$ cat config.mk
export PLATFORM = ihp-sg13g2
export DESIGN_NAME = add64_seq
export DESIGN_NICKNAME = d
export VERILOG_FILES = /design/src/rtl/add64_pkg.sv /design/src/rtl/add64_seq_cla16.sv /design/src/rtl/add64_seq.sv
export SDC_FILE = /design/constraint.sdc
export NUM_CORES = 1
export LEC_CHECK = 0
export BUFFER_PORTS_ARGS = -buffer_cell sg13g2_buf_2
export CAP_MARGIN = 10
export CORE_MARGIN = 20
export CORE_UTILIZATION = 50
export CTS_BUF_LIST = sg13g2_buf_8
export CTS_CLUSTER_DIAMETER = 200
export CTS_CLUSTER_SIZE = 5
export DETAILED_ROUTE_END_ITERATION = 12
export HOLD_SLACK_MARGIN = 0.15
export PLACE_DENSITY = 0.82
export SETUP_SLACK_MARGIN = 0.1
export SYNTH_ARGS = -nofsm -noshare
export SYNTH_HDL_FRONTEND = slang
export SYNTH_SLANG_ARGS = --single-unit
$ cat constraint.sdc
create_clock -name clk -period 2.15 [get_ports clk]
set_clock_uncertainty 0.15 [all_clocks]
set_input_delay 0.3225 -clock clk [delete_from_list [all_inputs] [get_ports clk]]
set_output_delay 0.3225 -clock clk [all_outputs]
set_load 0.005 [all_outputs]
$ cat src/rtl/add64_pkg.sv
// Shared constants, FSM state type and slice-carry helper for the 64-bit adders.
package add64_pkg;
  localparam int SLICE_W = 16;
  localparam int NSLICE  = 4;
  localparam int DATA_W  = SLICE_W * NSLICE;

  typedef enum logic [1:0] {IDLE, RUN, DONE} state_e;

  function automatic logic slice_cout(input logic gx, input logic px, input logic cin);
    return gx | (px & cin);
  endfunction
endpackage

$ cat src/rtl/add64_seq_cla16.sv
// 16-bit carry-lookahead slice: four 4-bit groups with group generate/propagate.
module CLA_16
  import add64_pkg::*;
(
  input  logic [15:0] a_i,
  input  logic [15:0] b_i,
  input  logic        cin_i,
  output logic [15:0] sum_o,
  output logic        gx_o,
  output logic        px_o
);
  logic [15:0] p, g;
  logic [3:0]  gg, pg;
  logic [4:0]  gc;

  assign p = a_i ^ b_i;
  assign g = a_i & b_i;

  always_comb begin
    gg = '0;
    pg = '1;
    for (int k = 0; k < 4; k++) begin
      for (int j = 0; j < 4; j++) begin
        gg[k] = g[4*k+j] | (p[4*k+j] & gg[k]);
        pg[k] = pg[k] & p[4*k+j];
      end
    end
  end

  // Group carries from the lookahead terms; bit carries only ripple inside a group.
  always_comb begin
    logic c;
    gc[0] = cin_i;
    for (int k = 0; k < 4; k++) gc[k+1] = slice_cout(gg[k], pg[k], gc[k]);
    sum_o = '0;
    for (int k = 0; k < 4; k++) begin
      c = gc[k];
      for (int j = 0; j < 4; j++) begin
        sum_o[4*k+j] = p[4*k+j] ^ c;
        c = slice_cout(g[4*k+j], p[4*k+j], c);
      end
    end
  end

  always_comb begin
    gx_o = 1'b0;
    for (int k = 0; k < 4; k++) gx_o = gg[k] | (pg[k] & gx_o);
  end
  assign px_o = &pg;
endmodule

$ cat src/rtl/add64_seq.sv
// Multi-cycle 64-bit add/sub: one CLA_16 slice reused over four RUN cycles.
module add64_seq
  import add64_pkg::*;
#(
  parameter int SLICE_W = add64_pkg::SLICE_W,
  parameter int NSLICE  = add64_pkg::NSLICE
) (
  input  logic                      clk,
  input  logic                      rst,
  input  logic                      in_valid,
  output logic                      in_ready,
  input  logic [SLICE_W*NSLICE-1:0] in_a,
  input  logic [SLICE_W*NSLICE-1:0] in_b,
  input  logic                      in_sub,
  output logic                      out_valid,
  input  logic                      out_ready,
  output logic [SLICE_W*NSLICE-1:0] out_sum,
  output logic                      out_cout,
  output logic                      out_ovf,
  output logic                      busy
);
  localparam int W  = SLICE_W * NSLICE;
  localparam int IW = $clog2(NSLICE);

  state_e          state_q, state_d;
  logic [IW-1:0]   idx_q, idx_d;
  logic            carry_q, carry_d;
  logic [W-1:0]    a_q, a_d, b_q, b_d, sum_q, sum_d;
  logic            cout_q, cout_d, ovf_q, ovf_d;

  logic [SLICE_W-1:0] sl_a, sl_b, sl_sum;
  logic               sl_gx, sl_px, sl_cout;

  assign sl_a    = a_q[idx_q*SLICE_W +: SLICE_W];
  assign sl_b    = b_q[idx_q*SLICE_W +: SLICE_W];
  assign sl_cout = slice_cout(sl_gx, sl_px, carry_q);

  CLA_16 u_cla (
    .a_i   (sl_a),
    .b_i   (sl_b),
    .cin_i (carry_q),
    .sum_o (sl_sum),
    .gx_o  (sl_gx),
    .px_o  (sl_px)
  );

  always_comb begin
    state_d = state_q;
    idx_d   = idx_q;
    carry_d = carry_q;
    a_d     = a_q;
    b_d     = b_q;
    sum_d   = sum_q;
    cout_d  = cout_q;
    ovf_d   = ovf_q;
    unique case (state_q)
      IDLE: if (in_valid) begin
        a_d     = in_a;
        b_d     = in_sub ? ~in_b : in_b;
        carry_d = in_sub;
        idx_d   = '0;
        state_d = RUN;
      end
      RUN: begin
        sum_d[idx_q*SLICE_W +: SLICE_W] = sl_sum;
        carry_d = sl_cout;
        idx_d   = idx_q + 1'b1;
        if (idx_q == IW'(NSLICE-1)) begin
          cout_d  = sl_cout;
          // sl_sum[MSB] is the bit 63 being written this cycle
          ovf_d   = (a_q[W-1] == b_q[W-1]) && (sl_sum[SLICE_W-1] != a_q[W-1]);
          state_d = DONE;
        end
      end
      DONE: if (out_ready) state_d = IDLE;
      default: state_d = IDLE;
    endcase
  end

  always_ff @(posedge clk) begin
    if (rst) begin
      state_q <= IDLE;
      idx_q   <= '0;
      carry_q <= 1'b0;
      a_q     <= '0;
      b_q     <= '0;
      sum_q   <= '0;
      cout_q  <= 1'b0;
      ovf_q   <= 1'b0;
    end else begin
      state_q <= state_d;
      idx_q   <= idx_d;
      carry_q <= carry_d;
      a_q     <= a_d;
      b_q     <= b_d;
      sum_q   <= sum_d;
      cout_q  <= cout_d;
      ovf_q   <= ovf_d;
    end
  end

  assign in_ready  = (state_q == IDLE);
  assign busy      = (state_q != IDLE);
  assign out_valid = (state_q == DONE);
  assign out_sum   = sum_q;
  assign out_cout  = cout_q;
  assign out_ovf   = ovf_q;
endmodule

# ---- Yosys cells after proc, flatten, opt, wreduce, memory -nomap -nowiden
# Cells that the tools add are included.
dict set report word_totals {
  register_bits 199
  input_bits 133
  output_inout_bits 69
  elab_cells 134
}
dict set report op_classes {
  n_addsub 2
  n_eq_ne 8
  n_shift 4
  muxes 10
  bitwise_logic 93
  reduce_logical 9
}
# operator count
set op_table {}
lappend op_table {{indexed part select 64 x 7 -> 16 bit} 2}
lappend op_table {{bitwise mux 64 bit} 1}
lappend op_table {{two-way mux 64 bit} 1}
lappend op_table {{inverter 64 bit} 1}
lappend op_table {{variable shift 16 x 34 -> 64 bit (first input constant)} 1}
lappend op_table {{indexed part select 16 x 34 -> 64 bit} 1}
lappend op_table {{bitwise AND 1 bit} 43}
lappend op_table {{negation 6 -> 34 bit} 1}
lappend op_table {{bitwise OR 1 bit} 31}
lappend op_table {{bitwise AND 16 bit} 1}
lappend op_table {{bitwise XOR 1 bit} 16}
lappend op_table {{bitwise XOR 16 bit} 1}
lappend op_table {{two-way mux 2 bit} 4}
lappend op_table {{case mux 2 bit (3 select lines)} 1}
lappend op_table {{AND reduction 2 bit} 3}
lappend op_table {{equality test 2 bit (second input constant)} 2}
lappend op_table {{inequality test 2 bit (second input constant)} 2}
lappend op_table {{case mux 2 bit (2 select lines)} 1}
lappend op_table {{AND reduction 4 bit} 1}
lappend op_table {{nonzero test 2 bit} 2}
lappend op_table {{AND reduction 3 bit} 1}
lappend op_table {{adder 2 x 1 -> 2 bit (second input constant)} 1}
lappend op_table {{equality test 2 x 1 -> 1 bit (second input constant)} 1}
lappend op_table {{zero test 2 bit} 1}
lappend op_table {{other kinds (6)} 6}

# ---- Logic depth before layout (Yosys ltp)
# Gate-level depths: netlist of the first run.
dict set report logic_depth {
  ltp_word 22
  mapped_depth 16
}

# ---- By module
# A second synthesis of the first run with hierarchy kept.
dict set report hier_totals {
  cells_unflattened 1151
  hier_area_um2 19591.6
}
# mod instances cells_each area_each_um2 seq_area_each_um2
set modules_own_cells {}
lappend modules_own_cells {add64_seq 1 999 18056.8 9748.8}
lappend modules_own_cells {CLA_16 1 152 1534.8 0.0}

# ---- Worst setup path after synthesis of the first run
# No wires, ideal clock.
dict set report synth_timing {
  path_type {register -> register}
  start {register idx_q[0]}
  end {register ovf_q, in the netlist out_ovf}
  arrival_ns 2.029
  setup_slack_ns -0.150
  path_stages_with_launch 16
  n_path_buf 4
  period_less_slack_ns 2.300
  cell_sequence {dfrbpq_1 buf_16 buf_16 mux4_1 xor2_1 and4_1 nor3_2 a21oi_2 a221oi_1 buf_4 a221oi_1 or4_1 a221oi_1 buf_2 mux2_1 nor2_1}
}
dict set report synth_between {
  elab_chain_len 22
  word_cells_on_any_way 48
}
# element line_no
set synth_lines {}
lappend synth_lines {{start: declaration} add64_seq.sv:26} ;# logic [IW-1:0] idx_q, idx_d;
lappend synth_lines {{start signal: assignment} add64_seq.sv:92} ;# idx_q <= idx_d;
lappend synth_lines {{indexed part select 64 x 7 -> 16 bit, on equally long branches} {add64_seq.sv:34, add64_seq.sv:35}}
lappend synth_lines {{bitwise XOR 16 bit / bitwise AND 16 bit (equally long branches)} {add64_seq_cla16.sv:16, add64_seq_cla16.sv:17}}
lappend synth_lines {{bitwise AND 1 bit} add64_seq_cla16.sv:24} ;# gg[k] = g[4*k+j] | (p[4*k+j] & gg[k]);
lappend synth_lines {{bitwise OR 1 bit} add64_seq_cla16.sv:24}
lappend synth_lines {{bitwise AND 1 bit} add64_seq_cla16.sv:24}
lappend synth_lines {{bitwise OR 1 bit} add64_seq_cla16.sv:24}
lappend synth_lines {{bitwise AND 1 bit} add64_seq_cla16.sv:24}
lappend synth_lines {{bitwise OR 1 bit} add64_seq_cla16.sv:24}
lappend synth_lines {{(+6 left out)} n/a}
lappend synth_lines {{bitwise OR 1 bit} add64_pkg.sv:10} ;# return gx | (px & cin);
lappend synth_lines {{bitwise AND 1 bit} add64_pkg.sv:10}
lappend synth_lines {{bitwise OR 1 bit} add64_pkg.sv:10}
lappend synth_lines {{bitwise AND 1 bit} add64_pkg.sv:10}
lappend synth_lines {{bitwise OR 1 bit} add64_pkg.sv:10}
lappend synth_lines {{bitwise XOR 1 bit} add64_seq_cla16.sv:39} ;# sum_o[4*k+j] = p[4*k+j] ^ c;
lappend synth_lines {{inequality test 1 bit} add64_seq.sv:71} ;# ovf_d = (a_q[W-1] == b_q[W-1]) && (sl_sum[SLICE_W-1] != a_q[W-1]);
lappend synth_lines {{logical AND 1 bit} add64_seq.sv:71}
lappend synth_lines {{end signal: assignment} add64_seq.sv:98} ;# ovf_q <= ovf_d;
lappend synth_lines {{end: declaration} add64_seq.sv:29} ;# logic cout_q, cout_d, ovf_q, ovf_d;
# Several ways; a longest one is shown, not always the timed one.
# A chain may end at the register's enable or synchronous reset.

# ---- Final worst setup path of the first run
dict set report layout_timing {
  start {register idx_q[0]}
  end {register sum_q[63], in the netlist out_sum[63]}
}
dict set report layout_between {
  elab_chain_len 22
  word_cells_on_any_way 81
}
# element line_no
set layout_lines {}
lappend layout_lines {{indexed part select 64 x 7 -> 16 bit, on equally long branches} {add64_seq.sv:34, add64_seq.sv:35}}
lappend layout_lines {{bitwise XOR 16 bit / bitwise AND 16 bit (equally long branches)} {add64_seq_cla16.sv:16, add64_seq_cla16.sv:17}}
lappend layout_lines {{bitwise AND 1 bit} add64_seq_cla16.sv:24}
lappend layout_lines {{bitwise OR 1 bit} add64_seq_cla16.sv:24}
lappend layout_lines {{bitwise AND 1 bit} add64_seq_cla16.sv:24}
lappend layout_lines {{bitwise OR 1 bit} add64_seq_cla16.sv:24}
lappend layout_lines {{bitwise AND 1 bit} add64_seq_cla16.sv:24}
lappend layout_lines {{bitwise OR 1 bit} add64_seq_cla16.sv:24}
lappend layout_lines {{(+6 left out)} n/a}
lappend layout_lines {{bitwise OR 1 bit} add64_pkg.sv:10}
lappend layout_lines {{bitwise AND 1 bit} add64_pkg.sv:10}
lappend layout_lines {{bitwise OR 1 bit} add64_pkg.sv:10}
lappend layout_lines {{bitwise AND 1 bit} add64_pkg.sv:10}
lappend layout_lines {{bitwise OR 1 bit} add64_pkg.sv:10}
lappend layout_lines {{bitwise XOR 1 bit} add64_seq_cla16.sv:39}
lappend layout_lines {{indexed part select 16 x 34 -> 64 bit} add64_seq.sv:65} ;# sum_d[idx_q*SLICE_W +: SLICE_W] = sl_sum;
lappend layout_lines {{bitwise mux 64 bit (*)} add64_seq.sv:65}
lappend layout_lines {{end signal: assignment} add64_seq.sv:96} ;# sum_q <= sum_d;
lappend layout_lines {{end: declaration} add64_seq.sv:28} ;# logic [W-1:0] a_q, a_d, b_q, b_d, sum_q, sum_d;
# Every way passes the cells marked *; elsewhere a longest branch is shown, timed or not.

==> impl_metrics.tcl, run 1 <==
set metrics [dict create \
    gp_routability_congestion 0.556 \
    startpoint "idx_q[0]" \
    finish_stage_setup_viols 59 \
    tightestPinTransition_ns 0.411 \
    dr.pass1.iters 5 \
    drt.antenna.violating_nets 0 \
    final_min_period_over_clock_period 1.33 \
    drt_wl_total_mm 62.1 \
    finalNonFillerCells 1925 \
    rsz0062_at_grt "yes" \
    maxCapViolCount 0 \
    slew_violations 0 \
    p_leak_nw 856 \
    worstSetupEndpointType "register" \
    synth_top_area_share 0.504 \
    worst_setup_path_start_kind "register" \
    totalPowerFinal_w 0.00967 \
    grt_max_degree 17 \
    failed_checks "max-fanout violations, negative setup slack" \
    floorplan.die_area_sq_mm 0.0560 \
    timing.final.hold_violations 0 \
    netlist_top_cells_count "234 x nand2_1, 199 x dfrbpq_1, 176 x nor2_1" \
    htree_num_levels 5 \
    synth.avg_cell_area_sq_um 16.7 \
    layout_area_growth_over_synthesis_pct 43.6 \
    route.detailed.drc 0 \
    worst_ir_drop_vdd_mv 8.80 \
    class_of_the_tightest_hold_or_removal_check "reg -> reg" \
    sequential_fraction_of_the_synthesis_area 0.504 \
    ctsRootBufferMaster "buf_8" \
    dieWidth_microns 237 \
    status "finished with violations" \
    worst_hold_path.endpoint "out_sum[48]" \
    setup_slack_ns -0.706 \
    fill_cell_instance_count_of_the_final_layout 1550 \
    max_slew_margin 0.836 \
    num_io_pins 202 \
    grtUsageTotal 0.134 \
    post-place-ws_ns -0.355 \
    number_of_cells_traversed_by_the_worst_register_to_register_path 14 \
    syn_area_sq_mm 0.0193 \
    detailroute.via_count 11940 \
    synth.most_common_cell "nand2_1" \
    synthFlopType "dfrbpq_1" \
    critPathArrivalTime_ns 2.89 \
    number_of_global_route_vias_before_repair 11183 \
    critical_path_class "reg -> reg" \
    clock_sink_count 199 \
    grt_first_pass_wirelength_mm 84.2 \
    portBuffers 201 \
    final_core_util 0.734 \
    number_of_tap_cells_added_at_floorplan 0 \
    dp.final_hpwl_mm 37.3 \
    dp_cells 1659 \
    worst_r2r_startpoint "idx_q[0]" \
    numCtsBuffers 49 \
    clock_latency_ns 0.32 \
    diodes 0 \
    period_needed_ns 2.86 \
    timing.critical_path.fanout_max 6 \
    drv_fanout 1 \
    post_drt_via_cell_ratio 6.20 \
    cts_tree "built" \
    drt_first_iter_violations 1196 \
    min_path_cells 2 \
    cp_data_required_time_ns 2.18 \
    synthesis.yosys.warnings 1 \
    die_h_microns 237 \
    fmax_ghz 0.350 \
    start_util 0.511 \
    synth_top_cells_by_area "dfrbpq_1 50%, nand2_1 8.8%, nor2_1 6.6%" \
    clk_pin_slew_worst_paths_ns 0.04 \
    antenna_violations_before_repair 0 \
    synthesized_netlist_cell_count 1158 \
    global_route.overflow_total 0 \
    synth.ff_latch_count 199 \
    power_density_normalized_to_cell_area_mw_per_mm2 348 \
    r2r_setup_slack_ns -0.71 \
    drt-wirelength-per-cell_microns 32.3 \
    ys_types 38 \
    min_from "out_sum[48]" \
    yosysTopAreaCell "dfrbpq_1" \
    core_area_sq_mm 0.0378 \
    clock_tree.buffer_depth 3 \
    rows 51 \
    worstReg2RegEnd "out_sum[63]" \
    layout.nets 2052 \
    final_layout_size_suffix_gt1_frac 0.190 \
]
-- area by class of cell --
| class | instances | area, sq um | area share |
|---|---|---|---|
| Multi-Input combinational cell | 846 | 8890 | 0.320 |
| Inverter | 17 | 92.5 | 0.00333 |
| Sequential cell | 199 | 9750 | 0.351 |
| Clock inverter | 8 | 43.5 | 0.00157 |
| Timing Repair Buffer | 607 | 6400 | 0.230 |
| Tie cell | 199 | 1440 | 0.0520 |
| Clock buffer | 49 | 1160 | 0.0416 |
-- flip-flops by register name (all words and copies together) (netlist names) --
register / cells
carry_q: 1
out_cout: 1
b_q: 64
state_q: 2
out_ovf: 1
a_q: 64
idx_q: 2
out_sum: 64
-- metrics by stage --
stage	area [sq um]	hold slack, ns	TNS, ns
floorplan	20800	0.127	-0.180
global placement	23400	0.134	-5.26
detailed placement	23400	0.134	-8.62
CTS	27300	0.150	-8.01
global route	27800	0.168	-32.93
finish	27800	0.147	-29.04
-- power breakdown --
part | internal [W] | total (W) | switching, W
logic | 0.000708 | 0.00148 | 0.000769
clock network | 0.00168 | 0.00283 | 0.00114
registers | 0.00526 | 0.00537 | 0.000109
-- what timing repair did --
| item | 4_1_cts | 5_1_grt |
|---|---|---|
| gates cloned | 0 | 0 |
| endpoints found under the setup margin | 51 | 59 |
| setup buffers | 45 | 31 |
| hold buffers | 133 | 0 |
| pin swaps | 31 | 32 |
| hold endpoints to repair | 133 | 0 |
| resized for setup | 35 | 46 |
-- cell families (layout without fill, tap and decap cells) --
kind of cell | Yosys count | after routing | share of synthesized area
AND/OR/NAND/NOR | 556 | 556 | 0.228
flip-flops | 199 | 199 | 0.504
AO/OA/AOI/OAI | 157 | 157 | 0.0797
buffers and inverters | 112 | 681 | 0.0473
XOR/XNOR | 93 | 93 | 0.0698
multiplexers | 40 | 40 | 0.0705
other | 1 | 199 | 0.000375
-- critical path: stages, from the launching register on --
cell      delay, ns
dfrbpq_2       0.30
buf_8          0.14
mux4_1         0.28
buf_1          0.15
nor3_1         0.18
nor3_1         0.08
nand3b_1       0.20
a221oi_1       0.34
buf_1          0.14
a221oi_1       0.04
or4_1          0.22
a221oi_1       0.20
buf_2          0.16
nand2_2        0.07
a21oi_2        0.06
-- layout by cell type (no fill, tap or decap), types with 3 or more instances in the layout --
| cell type | count |
|---|---|
| a21oi_2 | 18 |
| nor4_1 | 4 |
| mux2_1 | 8 |
| a221oi_1 | 13 |
| nand2_2 | 26 |
| nand2b_1 | 3 |
| inv_1 | 25 |
| nor2_2 | 6 |
| nor2b_1 | 7 |
| dlygate4sd3_1 | 133 |
| a21o_1 | 6 |
| xnor2_1 | 20 |
| or2_1 | 8 |
| nand2_1 | 209 |
| buf_2 | 235 |
| and2_1 | 7 |
| and3_1 | 4 |
| nor3_2 | 4 |
| tiehi | 199 |
| and4_1 | 3 |
| dfrbpq_1 | 198 |
| nor3_1 | 83 |
| buf_1 | 218 |
| mux4_1 | 32 |
| nand3_1 | 9 |
| nor2_1 | 170 |
| o21ai_1 | 19 |
| xor2_1 | 73 |
| buf_4 | 3 |
| a21oi_1 | 97 |
| buf_8 | 65 |
| nand3b_1 | 6 |
-- routing by layer --
layer | wire length, microns | vias up | track usage
Metal4 | 9400 | 36 | 0.0300
Metal1 | - | 5387 | -
Metal2 | 29800 | 5548 | 0.351
Metal5 | 135 | - | 0
Metal3 | 22800 | 969 | 0.177
-- worst max-delay path by stage --
stage	to	slack, ns	cells after the start
floorplan	out_ovf	-0.10	15
global placement	out_sum[47]	-0.22	14
detailed placement	out_sum[23]	-0.35	13
CTS	out_sum[63]	-0.28	14
global route	out_sum[63]	-0.79	16
finish	out_sum[63]	-0.71	14
No activity file was read; power rests on OpenSTA's default activity.
==> run 2: changes to the inputs <==
Settings changed: ABC_AREA set to 1.
==> impl_metrics.tcl, run 2 <==
set metrics [dict create \
    rsz0062_at_grt "yes" \
    period_needed_ns 2.53 \
    num_io_pins 202 \
    grtUsageTotal 0.131 \
    final_core_util 0.750 \
    final_common_cell "buf_2" \
    clock_sink_count 199 \
    postLayoutCellArea_sq_mm 0.0276 \
    finish_stage_setup_viols 45 \
    fill_cell_instance_count_of_the_final_layout 1406 \
    yosysTopAreaCell "dfrbpq_1" \
    numCtsBuffers 49 \
    layout_common_cells "252 x buf_2, 207 x o21ai_1, 199 x tiehi" \
    timing.critical_path.fanout_max 8 \
    syn_area_sq_mm 0.0190 \
    cp_data_required_time_ns 2.18 \
    detailroute.via_count 12057 \
    clock_latency_ns 0.32 \
    power_density_normalized_to_cell_area_mw_per_mm2 356 \
    floorplan.die_area_sq_mm 0.0552 \
    synth_top_cells_by_area "dfrbpq_1 51%, a21oi_1 10%, o21ai_1 9.9%" \
    synthesis.yosys.warnings 1 \
    final_layout_size_suffix_gt1_frac 0.221 \
    synth.most_common_cell "a21oi_1" \
    dp.final_hpwl_mm 37.5 \
    global_route.overflow_total 0 \
    cts_tree "built" \
    p_leak_nw 829 \
    class_of_the_tightest_hold_or_removal_check "reg -> reg" \
    rows 50 \
    synthFlopType "dfrbpq_1" \
    final_min_period_over_clock_period 1.18 \
    portBuffers 201 \
    synth.avg_cell_area_sq_um 15.3 \
    grt_max_degree 17 \
    core_area_sq_mm 0.0367 \
    worst_ir_drop_vdd_mv 9.57 \
    metal2_length_mm 28.5 \
    worst_setup_path_start_kind "register" \
    netlist_top_cells_count "211 x a21oi_1, 207 x o21ai_1, 199 x dfrbpq_1" \
    diodes 0 \
    status "finished with violations" \
    slew_violations 0 \
    timing.final.hold_violations 0 \
    finalSetupTns_ns -8.35 \
    dp_cells 1725 \
    clock_tree.buffer_depth 3 \
    layout_area_growth_over_synthesis_pct 45.1 \
    synth.ff_latch_count 199 \
    tightestPinTransition_ns 0.432 \
    worstSetupEndpointType "register" \
    clk_pin_slew_worst_paths_ns 0.03 \
    post_drt_via_cell_ratio 5.99 \
    dr.pass1.iters 5 \
    wl_metal4_mm 7.33 \
    route.detailed.drc 0 \
    max_slew_margin 0.828 \
    setup_slack_ns -0.377 \
    layout.nets 2140 \
    finalNonFillerCells 2012 \
    grt_first_pass_wirelength_mm 82.5 \
    start_util 0.517 \
    die_h_microns 235 \
    dpl_cell_area_sq_mm 0.0227 \
    number_of_global_route_vias_before_repair 11245 \
    gp_routability_congestion 0.571 \
    ys_types 28 \
    critPathArrivalTime_ns 2.56 \
    critical_path_class "reg -> reg" \
    failed_checks "max-fanout violations, negative setup slack" \
    htree_num_levels 5 \
    drv_fanout 1 \
    synthesized_netlist_cell_count 1241 \
    antenna_violations_before_repair 0 \
    ctsRootBufferMaster "buf_8" \
    drt_wl_total_mm 58.7 \
    drt.antenna.violating_nets 0 \
    number_of_tap_cells_added_at_floorplan 0 \
    fin_worst_hold_slack_ns 0.145 \
    route.metal3.wl_mm 22.8 \
    dieWidth_microns 235 \
    drt-wirelength-per-cell_microns 29.2 \
    sequential_fraction_of_the_synthesis_area 0.513 \
    synth_top_area_share 0.513 \
    drt_first_iter_violations 1147 \
    fmax_ghz 0.396 \
    maxCapViolCount 0 \
]
[run 2: through the flow]
step	total power (W)	worst slack, ns
4_1_cts	0.00949	-0.0151
3_3_place_gp	0.00648	-0.0485
3_5_place_dp	0.00652	-0.136
6_report	0.00981	-0.377
5_1_grt	0.0101	-0.481
2_1_floorplan	0.00607	0.0688
[run 2: kinds of logic (layout without fill, tap and decap cells)]
| group | count (synthesis) | after routing | share of synthesized area |
|---|---|---|---|
| compound gates | 440 | 440 | 0.215 |
| xor+xnor | 85 | 85 | 0.0650 |
| buf+inv | 250 | 823 | 0.0945 |
| flops | 199 | 199 | 0.513 |
| other cells | 1 | 199 | 0.000382 |
| simple gates | 266 | 266 | 0.112 |
[run 2: metal layers]
| metal | share of wire | up-vias | GRT usage |
|---|---|---|---|
| Metal5 | 0.0011 | - | 0 |
| Metal4 | 0.12 | 18 | 0.0227 |
| Metal3 | 0.39 | 919 | 0.185 |
| Metal2 | 0.49 | 5551 | 0.338 |
| Metal1 | - | 5569 | - |
[run 2: final timing paths]
kind	start	to	slack [ns]	cells past startpoint
setup / recovery	idx_q[0]	out_cout	-0.38	21
hold / removal	a_q[12]	a_q[12]	0.15	2
setup reg to reg	idx_q[0]	out_cout	-0.38	21
hold reg to reg	a_q[12]	a_q[12]	0.15	2
[run 2: power by group]
| part | switching, W | total, W | internal [W] |
|---|---|---|---|
| clock | 0.00111 | 0.00279 | 0.00168 |
| combinational | 0.000878 | 0.00158 | 0.000706 |
| sequential | 0.000113 | 0.00543 | 0.00532 |
| total | 0.00210 | 0.00981 | 0.00771 |
[run 2: cell type report]
type                            instances  area, sq um  area share
Sequential cell                       199         9750       0.354
Multi-Input combinational cell        791         7810       0.283
Timing Repair Buffer                  608         6480       0.235
Tie cell                              199         1440      0.0524
Clock buffer                           49         1160      0.0419
Inverter                              159          891      0.0323
Clock inverter                          7         38.1     0.00138
[run 2: timing repair]
item / 4_1_cts / 5_1_grt
pin swaps: 16 / 37
endpoints found under the setup margin: 39 / 56
gates resized for setup: 51 / 95
hold buffers: 136 / 1
setup buffers: 57 / 37
endpoints found under the hold margin: 123 / 3
[run 2: critical path, cell delays in order, from the launching register on]
cell and delay (ns):
dfrbpq_2 0.25, buf_2 0.12, buf_8 0.07, nand2_2 0.16
nor2_2 0.09, nor2_2 0.06, nand2_2 0.04, xnor2_1 0.16
nand2_2 0.10, nor2_2 0.07, nand4_1 0.14, nand2_2 0.08
nand3_1 0.09, nand2_2 0.06, nand2_2 0.06, buf_1 0.09
buf_2 0.08, buf_2 0.08, o21ai_1 0.20, buf_1 0.12
nor2_1 0.04, nor2_1 0.07
==> run 3: changes to the inputs <==
Settings changed: CORE_UTILIZATION 50 to 25, PLACE_DENSITY 0.82 to 0.48.
==> impl_metrics.tcl, run 3 (synthesis gave the netlist of run 2 again) <==
set metrics [dict create \
    critPathArrivalTime_ns 2.34 \
    final_min_period_over_clock_period 1.07 \
    p_leak_nw 3070 \
    antenna_violations_before_repair 0 \
    timing.critical_path.fanout_max 8 \
    drt_first_iter_violations 488 \
    power_density_normalized_to_cell_area_mw_per_mm2 344 \
    setup_slack_ns -0.146 \
    layout_common_cells "240 x buf_2, 211 x buf_1, 207 x o21ai_1" \
    worst_setup_path_start_kind "register" \
    numCtsBuffers 49 \
    clk_pin_slew_worst_paths_ns 0.03 \
    dp.final_hpwl_mm 43.2 \
    cts_tree "built" \
    clock_tree.buffer_depth 3 \
    min_from "a_q[41]" \
    dieWidth_microns 316 \
    clock_sink_count 199 \
    critical_path_class "reg -> reg" \
    grt_max_degree 17 \
    clock_latency_ns 0.32 \
    portBuffers 201 \
    num_io_pins 202 \
    metal2_length_mm 30.5 \
    number_of_tap_cells_added_at_floorplan 0 \
    drt_wl_total_mm 55.5 \
    number_of_cells_traversed_by_the_worst_register_to_register_path 25 \
    die_h_microns 316 \
    rows 72 \
    final_layout_size_suffix_gt1_frac 0.204 \
    period_needed_ns 2.30 \
    worst_r2r_startpoint "idx_q[1]" \
    worst_ir_drop_vdd_mv 9.55 \
    tightestPinTransition_ns 0.474 \
    htree_num_levels 5 \
    timing.final.hold_violations 0 \
    rsz0062_at_grt "yes" \
    cp_data_required_time_ns 2.19 \
    worst_hold_path.endpoint "a_q[41]" \
    layout_area_growth_over_synthesis_pct 49.3 \
    class_of_the_tightest_hold_or_removal_check "reg -> reg" \
    failed_checks "max-fanout violations, negative setup slack" \
    final_common_cell "buf_2" \
    global_route.overflow_total 0 \
    diodes 0 \
    drv_fanout 1 \
    worstReg2RegEnd "out_sum[56]" \
    worstSetupEndpointType "register" \
    detailroute.via_count 10498 \
    fill_cell_instance_count_of_the_final_layout 4889 \
    min_path_cells 2 \
    dr.pass1.iters 5 \
    ctsRootBufferMaster "buf_8" \
    final_core_util 0.379 \
    r2r_setup_slack_ns -0.15 \
    route.metal3.wl_mm 24.0 \
    max_slew_margin 0.811 \
    post_drt_via_cell_ratio 5.09 \
    grtUsageTotal 0.0726 \
    finish_stage_setup_viols 38 \
    status "finished with violations" \
    drt-wirelength-per-cell_microns 26.9 \
    fmax_ghz 0.436 \
    floorplan.die_area_sq_mm 0.0996 \
    number_of_global_route_vias_before_repair 11048 \
    route.detailed.drc 0 \
    maxCapViolCount 0 \
    core_area_sq_mm 0.0749 \
    drt.antenna.violating_nets 0 \
    grt_first_pass_wirelength_mm 81.0 \
    gp_routability_congestion 0.526 \
    slew_violations 0 \
    totalPowerFinal_w 0.00977 \
    wl_metal4_microns 945 \
    start_util 0.254 \
    layout.nets 2188 \
]
[run 3: cell types whose count changed in the layout (fill, tap and decap cells not counted), sizes merged]
cell         change
buf             +27
dlygate4sd3     +21
inv              +1
[run 3: worst max path at each step]
stage / start / endpoint / cells past startpoint
global placement: idx_q[1] / out_sum[63] / 24
floorplan: idx_q[0] / out_ovf / 23
finish: idx_q[1] / out_sum[56] / 25
global route: idx_q[1] / carry_q / 20
CTS: idx_q[1] / out_ovf / 22
detailed placement: idx_q[1] / out_sum[47] / 24
[run 3: final cells by class]
type                       instances  area, sq um  share of cell area
tie                              199         1440              0.0509
inverter                         159          913              0.0322
clock buffer                      49         1160              0.0407
clock inverter                     8         43.5             0.00154
timing repair buffer             656         7390               0.260
sequential                       199         9750               0.344
multi-input combinational        791         7670               0.270
[run 3: per-layer routing]
metal / track usage / vias up / share of wire
Metal1: - / 5659 / -
Metal2: 0.182 / 4705 / 0.55
Metal3: 0.115 / 134 / 0.43
Metal4: 0 / 0 / 0.017
Metal5: 0 / - / 0
[run 3: per-stage QoR]
step | setup slack [ns] | TNS, ns | hold WS, ns | cells | cell area [sq um]
5_1_grt | -0.326 | -9.98 | 0.163 | 2061 | 28400
6_report | -0.146 | -3.71 | 0.144 | 2061 | 28400
4_1_cts | -0.0526 | -0.191 | 0.151 | 2042 | 27700
2_1_floorplan | 0.0688 | 0 | 0.116 | 1439 | 20400
3_5_place_dp | -0.0909 | -0.468 | 0.128 | 1764 | 23300
3_3_place_gp | -0.0509 | -0.241 | 0.125 | 1762 | 23300
[run 3: critical path: stages (launching register included)]
cell      delay, ns
dfrbpq_2       0.22
buf_8          0.10
nand2_2        0.08
buf_1          0.09
buf_1          0.07
buf_1          0.07
buf_1          0.08
buf_1          0.07
buf_1          0.06
buf_1          0.06
buf_1          0.06
buf_1          0.06
buf_1          0.06
buf_1          0.06
buf_1          0.07
buf_1          0.07
buf_1          0.06
buf_1          0.06
buf_2          0.08
buf_8          0.07
nor2_2         0.07
buf_8          0.11
buf_8          0.08
buf_16         0.07
o21ai_1        0.05
a21oi_1        0.08
[run 3: timing repair]
action / 4_1_cts / 5_1_grt
pin swaps: 12 / 29
hold endpoints to repair: 128 / 0
hold buffers: 158 / 0
setup endpoints to repair: 31 / 78
gates resized for setup: 32 / 75
setup buffers: 63 / 19
[run 3: power by group]
group | internal, W | switching [W]
combinational | 0.000749 | 0.000805
clock | 0.00168 | 0.00111
sequential | 0.00532 | 0.0000963
total | 0.00775 | 0.00201
